<file path="src/rtl/registro_pkg.sv">
// Shared constants and helpers for the registro_fifo key/data buffer.
package registro_pkg;

    localparam int MODE_DROP      = 0;
    localparam int MODE_OVERWRITE = 1;

    // Ceiling log2; clog2(1) = 0. Used for pointer and count widths.
    function automatic int clog2(input int n);
        int r;
        r = 0;
        while ((1 << r) < n) begin
            r = r + 1;
        end
        return r;
    endfunction

endpackage

</file>
<file path="src/rtl/registro_fifo_if.sv">
// Push/pop handshake and status bundle for registro_fifo.
interface registro_fifo_if #(
    parameter int WIDTH = 4,
    parameter int DEPTH = 8
) ();
    import registro_pkg::*;

    localparam int CW = clog2(DEPTH + 1);

    logic             wr;
    logic [WIDTH-1:0] d;
    logic             rd;
    logic [WIDTH-1:0] q;
    logic             empty;
    logic             full;
    logic [CW-1:0]    count;

    modport master (
        output wr, d, rd,
        input  q, empty, full, count
    );

    modport slave (
        input  wr, d, rd,
        output q, empty, full, count
    );

endinterface

</file>
<file path="src/rtl/registro_n.sv">
// WIDTH-bit storage register with load enable; contents are not reset.
module registro_n #(
    parameter int WIDTH = 4
) (
    input  logic             ck,
    input  logic             en,
    input  logic [WIDTH-1:0] d,
    output logic [WIDTH-1:0] q
);

    // Load on enable, hold otherwise.
    always_ff @(posedge ck) begin
        if (en) begin
            q <= d;
        end
    end

endmodule

</file>
<file path="src/rtl/registro_fifo.sv">
// Keyboard-path key/data buffer: DEPTH x WIDTH FIFO, first-word-fall-through,
// with drop or overwrite-oldest policy when full and sticky ovf/unf flags.
module registro_fifo
    import registro_pkg::*;
#(
    parameter int WIDTH = 4,
    parameter int DEPTH = 8,
    parameter int MODE  = MODE_DROP
) (
    input  logic           ck,
    input  logic           rst,
    input  logic           ce,
    input  logic           clr_err,
    registro_fifo_if.slave bus,
    output logic           ovf,
    output logic           unf
);

    localparam int CW = clog2(DEPTH + 1);
    localparam int PW = clog2(DEPTH);
    localparam logic [PW-1:0] LAST = PW'(DEPTH - 1);

    logic [PW-1:0]    wr_ptr;
    logic [PW-1:0]    rd_ptr;
    logic [CW-1:0]    cnt;
    logic             is_empty;
    logic             is_full;
    logic             wr_accept;
    logic             rd_adv;
    logic             ovf_set;
    logic             unf_set;
    logic [WIDTH-1:0] mem [DEPTH];
    logic [WIDTH-1:0] head;

    // Explicit wrap so non-power-of-2 depths work.
    function automatic logic [PW-1:0] inc_ptr(input logic [PW-1:0] p);
        return (p == LAST) ? '0 : p + 1'b1;
    endfunction

    assign is_empty = (cnt == '0);
    assign is_full  = (cnt == CW'(DEPTH));

    // A write is taken unless full in drop mode with no pop freeing a slot.
    // When full, wr_ptr == rd_ptr, so a write+pop overwrites the slot just popped.
    assign wr_accept = bus.wr & (~is_full | bus.rd | (MODE == MODE_OVERWRITE));

    // Head advances on a real pop, or when an overwrite pushes out the oldest word.
    assign rd_adv = (bus.rd & ~is_empty)
                  | (bus.wr & ~bus.rd & is_full & (MODE == MODE_OVERWRITE));

    assign ovf_set = bus.wr & ~bus.rd & is_full;
    assign unf_set = bus.rd & is_empty;

    for (genvar i = 0; i < DEPTH; i++) begin : g_reg
        registro_n #(.WIDTH(WIDTH)) u_reg (
            .ck (ck),
            .en (ce & wr_accept & (wr_ptr == PW'(i))),
            .d  (bus.d),
            .q  (mem[i])
        );
    end

    // Pointer and occupancy update.
    always_ff @(posedge ck) begin
        if (rst) begin
            wr_ptr <= '0;
            rd_ptr <= '0;
            cnt    <= '0;
        end else if (ce) begin
            if (wr_accept) begin
                wr_ptr <= inc_ptr(wr_ptr);
            end
            if (rd_adv) begin
                rd_ptr <= inc_ptr(rd_ptr);
            end
            if (wr_accept && !rd_adv) begin
                cnt <= cnt + 1'b1;
            end else if (rd_adv && !wr_accept) begin
                cnt <= cnt - 1'b1;
            end
        end
    end

    // Sticky error flags; a new event on the clearing edge still sets the flag.
    always_ff @(posedge ck) begin
        if (rst) begin
            ovf <= 1'b0;
            unf <= 1'b0;
        end else if (ce) begin
            ovf <= (ovf & ~clr_err) | ovf_set;
            unf <= (unf & ~clr_err) | unf_set;
        end
    end

    // Head-of-queue mux, zero when empty.
    always_comb begin
        head = '0;
        for (int i = 0; i < DEPTH; i++) begin
            if (rd_ptr == PW'(i)) begin
                head = mem[i];
            end
        end
        if (is_empty) begin
            head = '0;
        end
    end

    assign bus.q     = head;
    assign bus.empty = is_empty;
    assign bus.full  = is_full;
    assign bus.count = cnt;

endmodule

</file>
<file path="src/flat_wrapper.sv">
// flat-port wrapper written by rule: the top's interface ports become plain ports
module registro_fifo_flat import registro_pkg::*;
#(
    parameter int WIDTH = 4,
    parameter int DEPTH = 8,
    parameter int MODE  = MODE_DROP
)
  (ck, rst, ce, clr_err, ovf, unf, bus_wr, bus_d, bus_rd, bus_q, bus_empty, bus_full, bus_count);
  registro_fifo_if #(.WIDTH(WIDTH), .DEPTH(DEPTH)) bus_i ();
  input  logic ck;
  input  logic rst;
  input  logic ce;
  input  logic clr_err;
  output logic ovf;
  output logic unf;
  input wire logic [$bits(bus_i.wr)-1:0] bus_wr;
  input wire logic [$bits(bus_i.d)-1:0] bus_d;
  input wire logic [$bits(bus_i.rd)-1:0] bus_rd;
  output wire logic [$bits(bus_i.q)-1:0] bus_q;
  output wire logic [$bits(bus_i.empty)-1:0] bus_empty;
  output wire logic [$bits(bus_i.full)-1:0] bus_full;
  output wire logic [$bits(bus_i.count)-1:0] bus_count;
  assign bus_i.wr = bus_wr;
  assign bus_i.d = bus_d;
  assign bus_i.rd = bus_rd;
  assign bus_q = bus_i.q;
  assign bus_empty = bus_i.empty;
  assign bus_full = bus_i.full;
  assign bus_count = bus_i.count;
  registro_fifo #(.WIDTH(WIDTH), .DEPTH(DEPTH), .MODE(MODE)) u_core (.ck(ck), .rst(rst), .ce(ce), .clr_err(clr_err), .bus(bus_i), .ovf(ovf), .unf(unf));
endmodule
</file>
<file path="config.mk">
export PLATFORM = asap7
export DESIGN_NAME = registro_fifo_flat
export DESIGN_NICKNAME = d
export VERILOG_FILES = /design/src/rtl/registro_pkg.sv /design/src/rtl/registro_fifo_if.sv /design/src/rtl/registro_n.sv /design/src/rtl/registro_fifo.sv /design/src/flat_wrapper.sv
export SDC_FILE = /design/constraint.sdc
export NUM_CORES = 1
export LEC_CHECK = 0
export BUFFER_PORTS_ARGS = -buffer_cell BUFx4_ASAP7_75t_R
export CORE_ASPECT_RATIO = 0.9
export CORE_MARGIN = 1
export CORE_UTILIZATION = 40
export CORNER = BC
export CTS_CLUSTER_SIZE = 20
export DETAILED_ROUTE_END_ITERATION = 12
export GPL_ROUTABILITY_DRIVEN = 1
export PLACE_DENSITY = 0.69
export SLEW_MARGIN = 20
export SYNTH_ARGS = -nofsm -noshare
export SYNTH_HDL_FRONTEND = slang
export SYNTH_SLANG_ARGS = --single-unit
</file>
<file path="constraint.sdc">
# times in ps, capacitances in fF
create_clock -name ck -period 260 [get_ports ck]
set_clock_uncertainty 15 [all_clocks]
set_input_delay 78 -clock ck [delete_from_list [all_inputs] [get_ports ck]]
set_output_delay 78 -clock ck [all_outputs]
set_load 2 [all_outputs]
</file>
==> After elaboration in Yosys (flattened, before gate mapping) <==
Cells that the tools add are included.
W data, S select, Z words.
{ "totals": {"regBits": 44, "input_bits": 10, "output_inout_bits": 12} }
{ "classes": {"add_sub_neg": 4, "n_eq_ne": 15, "muxes": 13, "bitwise": 23, "reduce_logical": 11} }
{ "op_table": {"columns": ["operator", "count"], "rows": [
  ["$mux W4", 11],
  ["$eq A3 B3 Y1 const B", 8],
  ["$and A1 B1 Y1", 16],
  ["$eq A3 B2 Y1 const B", 4],
  ["$add A3 B1 Y3 const B", 2],
  ["$eq A3 B1 Y1 const B", 2],
  ["$logic_not A3 Y1", 2],
  ["$mux W3", 2],
  ["$reduce_and A2 Y1", 3],
  ["$add A4 B1 Y4 const B", 1],
  ["$eq A4 B4 Y1 const B", 1],
  ["$logic_not A4 Y1", 1],
  ["$not A1 Y1", 4],
  ["$sub A4 B1 Y4 const B", 1],
  ["$or A1 B1 Y1", 3],
  ["$logic_and A1 B1 Y1", 2],
  ["$logic_not A1 Y1", 2],
  ["$reduce_bool A2 Y1", 1]
]} }

==> Longest topological paths before layout <==
Gate-level depths: netlist of the first run.
{ "logic_depth": {"word_depth": 10, "depth_mapped": 12, "depth_no_buf": 12} }

==> Modules after synthesis <==
Synthesis of the first run repeated with hierarchy kept, for this count alone.
{ "hier_totals": {"hier_cells": 289, "hier_area_um2": 34.628} }
{ "by_module_without_submodules": {"columns": ["module", "instances", "cells_each", "area_each_um2"], "rows": [
  ["registro_n", 8, 17, 2.245],
  ["registro_fifo", 1, 153, 16.665]
]} }

==> Worst setup path before layout of the first run <==
No wires, ideal clock.
{ "synth_timing": {"path_kind": "flip-flop to flip-flop", "startpoint": "register u_core.cnt[2], in the netlist u_core.bus.count[2]", "endpoint": "register u_core.cnt[3], in the netlist u_core.bus.count[3]", "setup_ps": 7.6, "arrival_ps": 282.6, "required_time_ps": 237.4, "slack_ps": -45.2, "stages_incl_launch_ff": 13, "period_less_slack_ps": 305.2, "cell_sequence": "DFFHQNx1 > AND3x4 > NAND2x2 > INVx2 > OA211x2 > FAx1 > INVx1 > FAx1 > NOR2x1 > OA211x2 > OR3x1 > AND4x1 > AO21x1"} }
{ "synth_between": {"word_cells_on_any_way": 17, "cone_classes": "add/sub: 2; eq/ne: 1; mux: 2; bitwise: 5; reduce/logical: 7"} }
{ "synth_rtl": {"columns": ["item", "line", "rtl"], "rows": [
  ["start, declared", "registro_fifo.sv:25", "logic [CW-1:0] cnt;"],
  ["start signal, assigned", "registro_fifo.sv:77", "cnt <= cnt + 1'b1;"],
  ["start signal, assigned", "registro_fifo.sv:79", "cnt <= cnt - 1'b1;"],
  ["$logic_not A4 Y1 (*)", "registro_fifo.sv:40", "assign is_empty = (cnt == '0);"],
  ["net bus_empty", "flat_wrapper.sv:20", "output wire logic [$bits(bus_i.empty)-1:0] bus_empty;"],
  ["$not A1 Y1 (*)", "registro_fifo.sv:48", "assign rd_adv = (bus.rd & ~is_empty)"],
  ["$and A1 B1 Y1 (*)", "registro_fifo.sv:48", null],
  ["$logic_not A1 Y1", "registro_fifo.sv:76", "if (wr_accept && !rd_adv) begin"],
  ["$logic_and A1 B1 Y1", "registro_fifo.sv:76", null],
  ["$reduce_bool A2 Y1 (no line)", null, null],
  ["$reduce_and A2 Y1 (no line)", null, null]
]} }
The timed path passes the listed nets; every way through them passes the cells marked *. The select of a mux whose other input is x is not followed.
A chain may end at the register's enable or synchronous reset.

==> Worst setup path after layout of the first run <==
{ "layout_timing": {"startpoint": "register u_core.rd_ptr[2]", "endpoint": "output bus_q[2]"} }
{ "layout_between": {"elab_chain_len": 10, "word_cells_on_any_way": 17, "cone_classes": "eq/ne: 7; mux: 9; reduce/logical: 1"} }
{ "layout_lines": {"columns": ["item", "line", "rtl"], "rows": [
  ["start, declared", "registro_fifo.sv:24", "logic [PW-1:0] rd_ptr;"],
  ["start signal, assigned", "registro_fifo.sv:74", "rd_ptr <= inc_ptr(rd_ptr);"],
  ["$logic_not A3 Y1", "registro_fifo.sv:99", "if (rd_ptr == PW'(i)) begin"],
  ["$mux W4 (7 in series)", "registro_fifo.sv:99", null],
  ["$mux W4 (*)", "registro_fifo.sv:99", null],
  ["$mux W4 (*)", "registro_fifo.sv:103", "if (is_empty) begin"],
  ["end, declared", "flat_wrapper.sv:19", "output wire logic [$bits(bus_i.q)-1:0] bus_q;"]
]} }
Mark *: on every way between the ends. The rest lies on a longest branch, timed or not.

==> impl_metrics.tcl, run 1 <==
set metrics [dict create \
    synth_xor_area_share_pct 1.929 \
    rsz0062_at_grt "yes" \
    yosys_warnings 1 \
    crit_start "u_core.rd_ptr[2]" \
    grt_pass1_wl_um 991 \
    cts_root_buf "BUFx2" \
    diodes 0 \
    path_max_fanout 7 \
    multi_input_area_um2 17.55 \
    fillers 426 \
    drive_above_1_share_pct 37.54 \
    seq_area_um2 12.90 \
    drc 0 \
    path_class "reg -> out" \
    hp-class "reg -> reg" \
    wl_m3_um 293 \
    layout_common_cells "DFFHQNx1 (39), AO21x1 (38), NOR2x1 (35)" \
    drt-m2-wl_um 245 \
    yosysTopAreaCell "DFFHQNx1" \
    setup_viol_count_final 5 \
    r2r-start "u_core.bus.count[2]" \
    rows 31 \
    dr.pass1.iters 2 \
    worstPathRequired_ps 167 \
    ant_nets 0 \
    cp-end-kind "primary output" \
    synth_cell_types 33 \
    cpMostUsedCell "BUFx6f" \
    wl_per_cell_um 1.707 \
    boundaryPins 22 \
    clk_path_buf_depth 2 \
    post-place-ws_ps -55.29 \
    total_power_uw 811.4 \
    final_hold_viol_count 0 \
    grt_max_degree 17 \
    gp_congestion 0.5490 \
    grtUsageTotal_pct 6.134 \
    area_growth_pct 17.40 \
    slowest_stage "DFFHQNx2" \
    clock.fmax_mhz 3435 \
    synth_fa_ha_area_share_pct 1.228 \
    place_area_um2 37.21 \
    die_area_um2 123.7 \
    worst_hold_slack_ps 31.00 \
    tritoncts "built" \
    synthCells 261 \
    endpoint "bus_q[2]" \
    slew_headroom_pct 79.97 \
    worstMarginPinSlew_ps 64.11 \
    netlist.area_leader.share_pct 38.58 \
    netlist_area_um2 33.26 \
    clk_latency_ps 41 \
    syn-num-nets 273 \
    r2r_end "u_core.bus.count[3]" \
    cts_sinks 44 \
    drt_iter0_drc 64 \
    ir_drop_v 0.005539 \
    timing.final.crit_period_ps 291.1 \
    ys_ff_latch 44 \
    r2r_slack_ps -21 \
    num_vias 2308 \
    ys_top_cells_by_area "DFFHQNx1 (39%), AO21x1 (10%), NOR2x1 (9.5%)" \
    io_buffers 21 \
    clk_pin_slew_ps 30 \
    fin_ws_ps -31.13 \
    hpwl_um 441.7 \
    crit_arrival_ps 198 \
    synth.yosys.seq_area_share_pct 38.58 \
    grt_pass1_vias 2149 \
    slowest_delay_ps 54 \
    slew_viol_final 0 \
    fin_crit_sh_pct 112.0 \
    die_w_um 11.61 \
    fin_nets 304 \
    start_kind "register" \
    p_leak_uw 0.02659 \
    ctsHtreeMaxLevel 2 \
    die_y_um 10.65 \
    grt_overflow_total 0 \
    core_area_um2 80.00 \
    p_per_area_nw_per_um2 20780 \
    violations "negative setup slack" \
    routed_wl_um 606 \
    start_util_pct 41.57 \
    synth-compound-area-share_pct 20.87 \
    syn_area_per_cell_um2 0.1274 \
    status "complete, but fails checks" \
    post-route-cell-area_um2 39.05 \
    cp_cell_sequence "BUFx6f > OR2x2 > OAI21x1 > AO33x2 > OA21x2 > BUFx6f" \
    maxCapViolCount 0 \
    yosys_most_used_dff "DFFHQNx1" \
    vias_per_cell 6.501 \
    synth_comb_area_leader "simple AND/OR/NAND/NOR gates" \
    mostFrequentLayoutCell "DFFHQNx1" \
    wl_m4_um 47 \
    synthSimpleGateAreaFrac_pct 28.58 \
    async_flop_share_pct 0 \
    r2r_cells 12 \
    cts-buffers-inserted 5 \
]
how the worst min path moves through the flow:
| stage | startpoint | endpoint | cells after the start |
|---|---|---|---|
| after global routing | rst | u_core.unf | 2 |
| after CTS | u_core.g_reg[7].u_reg.q[3] | u_core.g_reg[7].u_reg.q[3] | 2 |
| after global placement | u_core.g_reg[7].u_reg.q[3] | u_core.g_reg[7].u_reg.q[3] | 2 |
| after detailed placement | u_core.g_reg[7].u_reg.q[1] | u_core.g_reg[7].u_reg.q[1] | 2 |
| after floorplan | u_core.g_reg[7].u_reg.q[1] | u_core.g_reg[7].u_reg.q[1] | 2 |
| final | u_core.g_reg[7].u_reg.q[1] | u_core.g_reg[7].u_reg.q[1] | 2 |
cell usage after synthesis (2+ instances only):
master	instances
BUFx2	7
AND3x4	2
OR3x1	8
INVx1	22
BUFx3	7
OA211x2	8
DFFHQNx1	44
AND3x1	4
FAx1	2
BUFx6f	2
AOI21x1	2
AO21x2	4
AO21x1	38
AO33x2	2
OA21x2	8
OR2x2	4
NAND2x1	20
NAND3x1	2
NOR2x1	36
AND2x2	6
AND4x1	5
AO32x1	3
AND4x2	9
XNOR2x2	3
OAI21x1	5
cell type report:
class                      instances  share of cell area, %
clock inverter                     1                 0.1867
multi-input combinational        175                  44.96
clock buffer                       7                  2.651
timing repair buffer              43                  11.76
inverter                          23                  2.763
sequential                        44                  33.05
tap                               62                  4.630
what timing repair did:
| action | CTS | global route |
|---|---|---|
| gates resized for setup | 16 | 7 |
| hold buffers | 0 | 0 |
| setup buffers | 1 | 0 |
| pin swaps | 6 | 3 |
| gates cloned | 1 | 0 |
| endpoints found under the setup margin | 6 | 7 |
metrics by stage:
stage          util (%)  setup TNS [ps]  cells
6_report          48.81          -137.2    355
5_1_grt           48.81          -167.8    355
4_1_cts           48.53          -134.6    355
3_5_place_dp      46.51          -55.29    345
3_3_place_gp      46.51          -48.94    345
2_1_floorplan         -          -40.93    261
logic make-up (layout without fill, tap and decap cells):
| kind of cell | after synthesis | in the layout |
|---|---|---|
| DFF | 44 | 44 |
| xor gates and xnor gates | 4 | 4 |
| and+or+nand+nor | 99 | 99 |
| adders and majority gates | 2 | 2 |
| AOI/OAI and AO/OA | 70 | 70 |
| buffers and inverters | 42 | 74 |
sequential cells by signal, summed over array words and instances (netlist names):
signal	count
u_core.wr_ptr	3
u_core.rd_ptr	3
u_core.unf	1
u_core.bus.count	4
u_core.g.u_reg.q	32
u_core.ovf	1
power breakdown:
part	leakage [uW]	switching, uW	internal [uW]
registers	0.00667	33.5	319
logic	0.0190	111	155
clock network	0.000951	87.8	106
layer usage:
layer  vias up  part of all wire [%]  track usage [%]
M2        1237                    40            14.73
M4          23                   7.8            1.643
M7           -                     0                0
M6           0                     0                0
M1         934                     -                -
M3         114                    48            11.70
M5           0                   3.0            1.780
critical path: cells and delay by family, from the launching register on:
kind / cells / cell delay (ps)
buf+inv: 2 / 32
flops: 1 / 54
compound gates: 3 / 55
simple gates: 1 / 16
Power figures use the tool's default switching activity.
==> run 2: changes to the inputs <==
--- a/config.mk
+++ b/config.mk
@@ -5,6 +5,7 @@
 export SDC_FILE = /design/constraint.sdc
 export NUM_CORES = 1
 export LEC_CHECK = 0
+export ABC_AREA = 1
 export BUFFER_PORTS_ARGS = -buffer_cell BUFx4_ASAP7_75t_R
 export CORE_ASPECT_RATIO = 0.9
 export CORE_MARGIN = 1
==> run 2 against run 1 <==
Effect of this change:
- the flow still finishes with violations (negative setup slack)
- final area up 7.1%
- first-iteration DRC count is 31% lower
- critical path depth is the same
- sequential power shrank 11%
- register-to-register slack improved by 18 ps
- critical endpoint is now bus_q[0]
- largest power group unchanged
==> impl_metrics.tcl, run 2 <==
set metrics [dict create \
    whs_endpoint "u_core.g_reg[4].u_reg.q[3]" \
    vias_per_cell 6.554 \
    gp_congestion 0.5112 \
    tritoncts "built" \
    synth.yosys.seq_area_share_pct 38.51 \
    syn_area_per_cell_um2 0.1291 \
    setup_viol_count_final 5 \
    violations "negative setup slack" \
    multi_input_area_um2 18.47 \
    combinationalPowerShare_pct 34.1 \
    drc 0 \
    cp-end-kind "primary output" \
    final_util_pct 52.29 \
    synthCells 258 \
    path_max_fanout 7 \
    synth_most_common_cell "DFFHQNx1" \
    yosysTopAreaCell "DFFHQNx1" \
    layout_common_cells "OA21x2 (43), DFFHQNx1 (40), NAND2x1 (35)" \
    start_kind "register" \
    p_int_uw 458.6 \
    synth_common_cells "DFFHQNx1 (44), OA21x2 (43), NAND2x1 (35)" \
    clk_latency_ps 41 \
    grt_pass1_vias 2298 \
    syn-num-nets 270 \
    slowest_stage "DFFHQNx1" \
    cp_cell_sequence "BUFx6f > AND3x1 > AOI22x1 > OA211x2 > AOI21x1 > BUFx4f" \
    diodes 0 \
    rsz0062_at_grt "yes" \
    grt_max_degree 15 \
    rows 31 \
    async_flop_share_pct 0 \
    r2r-start "u_core.bus.count[3]" \
    start_util_pct 41.64 \
    num_vias 2484 \
    clock.fmax_mhz 3477 \
    grt_use_m2_pct 14.99 \
    slew_viol_final 0 \
    ys_top_cells_by_area "DFFHQNx1 (39%), OA21x2 (13%), NAND2x1 (9.2%)" \
    area_growth_pct 25.56 \
    timing.final.crit_period_ps 287.6 \
    netlist_area_um2 33.32 \
    clk_pin_slew_ps 31 \
    swShare_pct 32.18 \
    cp_top_family "flip-flops" \
    synth_cell_types 23 \
    largest_reg_flops 32 \
    p_per_area_nw_per_um2 16170 \
    fin_nets 328 \
    stdcell_count 379 \
    hp-start "u_core.g_reg[4].u_reg.q[3]" \
    ys_ff_latch 44 \
    yosys_most_used_dff "DFFHQNx1" \
    r2r_end "u_core.bus.count[3]" \
    grtUsageTotal_pct 6.631 \
    fin_crit_sh_pct 110.6 \
    total_power_uw 676.2 \
    fillers 390 \
    r2r_cells 16 \
    drive_above_1_share_pct 45.74 \
    seq_area_um2 12.89 \
    cts-buffers-inserted 5 \
    maxCapViolCount 0 \
    place_area_um2 38.78 \
    mostFrequentLayoutCell "OA21x2" \
    die_w_um 11.62 \
    routed_wl_um 656 \
    m3_usage_pct 13.75 \
    fin_ws_ps -27.64 \
    ctsHtreeMaxLevel 2 \
    clk_path_buf_depth 2 \
    final_hold_viol_count 0 \
    worstMarginPinSlew_ps 56.50 \
    io_buffers 21 \
    worstPathRequired_ps 167 \
    hp-class "reg -> reg" \
    die_y_um 10.66 \
    grt_pass1_wl_um 1059 \
    cts_sinks 44 \
    path_class "reg -> out" \
    slew_headroom_pct 82.35 \
    die_area_um2 123.8 \
    holdPathStages 2 \
    yosys_warnings 1 \
    grt-busiest-layer "M2" \
    p_switching_uw 217.6 \
    p_leak_uw 0.03045 \
    status "complete, but fails checks" \
    post-route-cell-area_um2 41.83 \
    ir_drop_v 0.003993 \
    core_area_um2 80.00 \
    slowest_delay_ps 51 \
    crit_buf_inv 2 \
    clkPwrFrac_pct 19.4 \
    cts_root_buf "BUFx2" \
    r2r_slack_ps -3 \
    drt_iter0_drc 44 \
    hpwl_um 453.4 \
    wl_per_cell_um 1.731 \
    ant_nets 0 \
    netlist.area_leader.share_pct 38.51 \
    crit_arrival_ps 195 \
    regMostFlops "u_core.g.u_reg.q" \
    placed_cells 353 \
    grtUsagem4_pct 1.643 \
    grt_overflow_total 0 \
    dr.pass1.iters 2 \
    seqPwrFrac_pct 46.5 \
    boundaryPins 22 \
]
==> run 2: cell types whose count changed after synthesis, sizes merged, moves of 6 or more <==
cell   delta
AND4      -7
AO21     -37
AOI21     +8
BUF       -9
INV       +6
NAND2    +27
NOR2     -23
OA21     +35
OA211     -7
OR3       -8
OR4      +27
==> run 2: kinds of logic (layout without fill, tap and decap cells) <==
family          Yosys count  count (layout)  synth area share, %
simple gates            110             110                34.18
compound gates           63              63                19.87
flops                    44              44                38.51
buf+inv                  39              98                6.214
fa+ha+maj                 2               2                1.225
==> run 2: power groups by stage <==
stage	Sequential, uW	Combinational, uW	Clock [uW]
floorplan	324	145	0
global placement	325	205	0
detailed placement	325	207	0
CTS	314	224	133
global route	316	239	140
finish	314	230	131
==> run 2: layout make-up <==
cell class / count / area share [%]
Multi-Input combinational cell: 175 / 44.16
Sequential cell: 44 / 30.81
Timing Repair Buffer: 60 / 15.62
Tap cell: 62 / 4.322
Inverter: 29 / 3.416
Clock buffer: 6 / 1.150
Clock inverter: 2 / 0.4183
Timing Repair inverter: 1 / 0.1046
==> run 2: worst max path at each step <==
stage / from / end / depth (start not counted)
floorplan: u_core.bus.count[1] / u_core.bus.count[3] / 15
global route: u_core.rd_ptr[0] / bus_q[0] / 6
global placement: bus_rd / u_core.bus.count[3] / 14
detailed placement: bus_rd / u_core.bus.count[3] / 14
finish: u_core.rd_ptr[0] / bus_q[0] / 6
CTS: u_core.rd_ptr[0] / bus_q[0] / 6
==> run 2: per-layer routing <==
metal  routed length [um]  share of wire [%]
M7                      0                  0
M5                     20                3.0
M2                    270                 41
M4                     44                6.7
M6                      0                  0
M3                    320                 49
==> run 2: repair_timing <==
item	CTS	global route
setup buffers	14	2
setup endpoints to repair	6	7
hold buffers	0	0
resized for setup	13	8
cloned	2	0
pin swaps	21	13
==> run 2: worst register-to-register path, stage by stage, from the launching register on <==
cell      delay [ps]
DFFHQNx2          54
BUFx6f            18
INVx4              6
NAND2x2            7
NOR2x2             8
AOI21x1           13
NAND2x2           12
INVx2              8
FAx1              15
INVx1             12
FAx1              25
INVx1             14
OAI21x1            8
NAND2x1           11
NAND2x2           11
OAI21x1           12
NOR2x2             9
==> run 2: stage by stage <==
step,hold slack (ps),setup WS [ps],TNS (ps)
after detailed placement,29.68,-34.06,-44.67
final,31.22,-27.64,-106.7
after global routing,32.14,-36.05,-148.1
after floorplan,28.29,-17.30,-17.30
after global placement,29.65,-24.43,-30.16
after CTS,30.86,-27.35,-103.9
==> run 3: changes to the inputs <==
==> constraint.sdc (replaced) <==
# times in ps, capacitances in fF
create_clock -name ck -period 260 [get_ports ck]
set_clock_uncertainty 15 [all_clocks]
set_input_delay 13 -clock ck [delete_from_list [all_inputs] [get_ports ck]]
set_output_delay 13 -clock ck [all_outputs]
set_load 2 [all_outputs]
==> run 3 against run 2 <==
Effect of this change:
- the run still ends with negative setup slack unresolved
- critical path depth is 9 higher
- fmax grew 10%
- via count down 3.1%
- register-to-register slack gained 2 ps
- critical endpoint is now u_core.bus.count[3]
==> impl_metrics.tcl, run 3 (synthesis gave the netlist of run 2 again) <==
set metrics [dict create \
    die_area_um2 123.8 \
    p_int_uw 430.9 \
    path_max_fanout 4 \
    grt_pass1_wl_um 1031 \
    slew_viol_final 0 \
    largest_reg_flops 32 \
    placed_cells 344 \
    die_y_um 10.66 \
    wl_m4_um 49 \
    clk_pin_slew_ps 30 \
    clkPwrFrac_pct 18.3 \
    post-place-ws_ps -2.372 \
    worstPathRequired_ps 280 \
    vias_per_cell 6.468 \
    drt_iter0_drc 53 \
    grt_overflow_total 0 \
    core_area_um2 80.00 \
    drc 0 \
    die_w_um 11.62 \
    final_hold_viol_count 0 \
    swShare_pct 32.29 \
    fin_crit_sh_pct 100.2 \
    cts_sinks 44 \
    slowest_delay_ps 58 \
    p_per_area_nw_per_um2 15960 \
    grt_pass1_vias 2272 \
    boundaryPins 22 \
    violations "negative setup slack" \
    io_buffers 21 \
    ir_drop_v 0.003822 \
    multi_input_area_um2 18.47 \
    gp_congestion 0.5006 \
    routed_wl_um 617 \
    stdcell_count 372 \
    fin_ws_ps -0.5425 \
    dr.pass1.iters 2 \
    drive_above_1_share_pct 43.55 \
    clock.fmax_mhz 3838 \
    num_vias 2406 \
    slowest_stage "DFFHQNx2" \
    ctsResizeCount 0 \
    rows 31 \
    cts_root_buf "BUFx2" \
    timing.final.crit_period_ps 260.5 \
    regMostFlops "u_core.g.u_reg.q" \
    crit_arrival_ps 281 \
    combinationalPowerShare_pct 32.4 \
    start_kind "register" \
    hpwl_um 444.9 \
    diodes 0 \
    clk_path_buf_depth 2 \
    tritoncts "built" \
    layout_common_cells "OA21x2 (43), DFFHQNx1 (40), NAND2x1 (35)" \
    seqPwrFrac_pct 49.3 \
    mostFrequentLayoutCell "OA21x2" \
    hp-class "in -> reg" \
    fillers 427 \
    p_leak_uw 0.02652 \
    cp_top_family "simple AND/OR/NAND/NOR gates" \
    clk_latency_ps 40 \
    setup_viol_count_final 1 \
    maxCapViolCount 0 \
    grtUsageTotal_pct 6.451 \
    start_util_pct 41.64 \
    worstMarginPinSlew_ps 77.62 \
    fin_nets 322 \
    p_switching_uw 205.5 \
    ant_nets 0 \
    grt_max_degree 20 \
    cp_cell_sequence "NAND2x2 > NOR2x2 > NOR2x2 > INVx3 > NAND2x2 > INVx3 > FAx1 > INVx1 > FAx1 > INVx1 > OAI21x1 > NAND2x1 > NAND2x2 > OAI21x1 > NOR2x2" \
    cp-end-kind "register" \
    wl_m3_um 305 \
    drt-m2-wl_um 240 \
    cts-buffers-inserted 5 \
    crit_buf_inv 4 \
    r2r_slack_ps -0.5 \
    slew_headroom_pct 75.74 \
    area_growth_pct 19.69 \
    ctsHtreeMaxLevel 2 \
    status "complete, but fails checks" \
    seq_area_um2 12.89 \
    rsz0062_at_grt "yes" \
    wl_per_cell_um 1.659 \
    path_class "reg -> reg" \
]
run 3: area by class of cell:
class / instances / share of cell area [%]
clock buffers: 5 / 0.9141
clock inverters: 2 / 0.3656
inverters: 29 / 3.437
multi-input cells: 175 / 46.33
flip-flops and latches: 44 / 32.32
well taps: 62 / 4.534
repair buffers: 55 / 12.10
run 3: final timing paths:
kind | from | end | depth (start not counted)
max reg2reg | u_core.bus.count[3] | u_core.bus.count[3] | 15
min reg2reg | u_core.g_reg[3].u_reg.q[0] | u_core.g_reg[3].u_reg.q[0] | 2
max | u_core.bus.count[3] | u_core.bus.count[3] | 15
min | clr_err | u_core.ovf | 5
run 3: worst register-to-register path, delay by kind of cell (launching register included):
family	cells	stage delay (ps)
simple gates	7	78
flops	1	58
buf+inv	4	44
compound gates	2	20
fa+ha+maj	2	42
run 3: layer usage:
layer  vias up  share of wire (%)  track usage (%)
M1         979                  -                -
M2        1295                 39            14.41
M3         108                 49            13.19
M4          24                7.9            1.707
M5           0                3.4            2.020
M6           0                  0                0
M7           -                  0                0
run 3: per-stage QoR:
stage                     instance area (um^2)  util, %  hold WS, ps  total power (uW)  setup TNS [ps]
after floorplan                          33.46        -        3.573             469.0          -16.54
after global placement                   37.82    47.28        21.41             522.0               0
after detailed placement                 37.82    47.28        21.70             523.3          -2.372
after CTS                                39.73    49.66       0.5716             637.2               0
after global routing                     39.88    49.85        3.797             654.5          -13.06
final                                    39.88    49.85        5.183             636.4         -0.5425
run 3: power groups by stage:
stage	sequential, uW	combinational (uW)	clock [uW]
final	314	206	116
after global routing	315	216	124
after CTS	314	207	116
after detailed placement	324	199	0
after global placement	324	198	0
after floorplan	324	145	0
run 3: what timing repair did:
| action | CTS | global route |
|---|---|---|
| hold buffers | 18 | 2 |
| setup endpoints to repair | 1 | 1 |
| pin swaps | 1 | 0 |
| hold endpoints to repair | 44 | 1 |
| setup buffers | 1 | 0 |
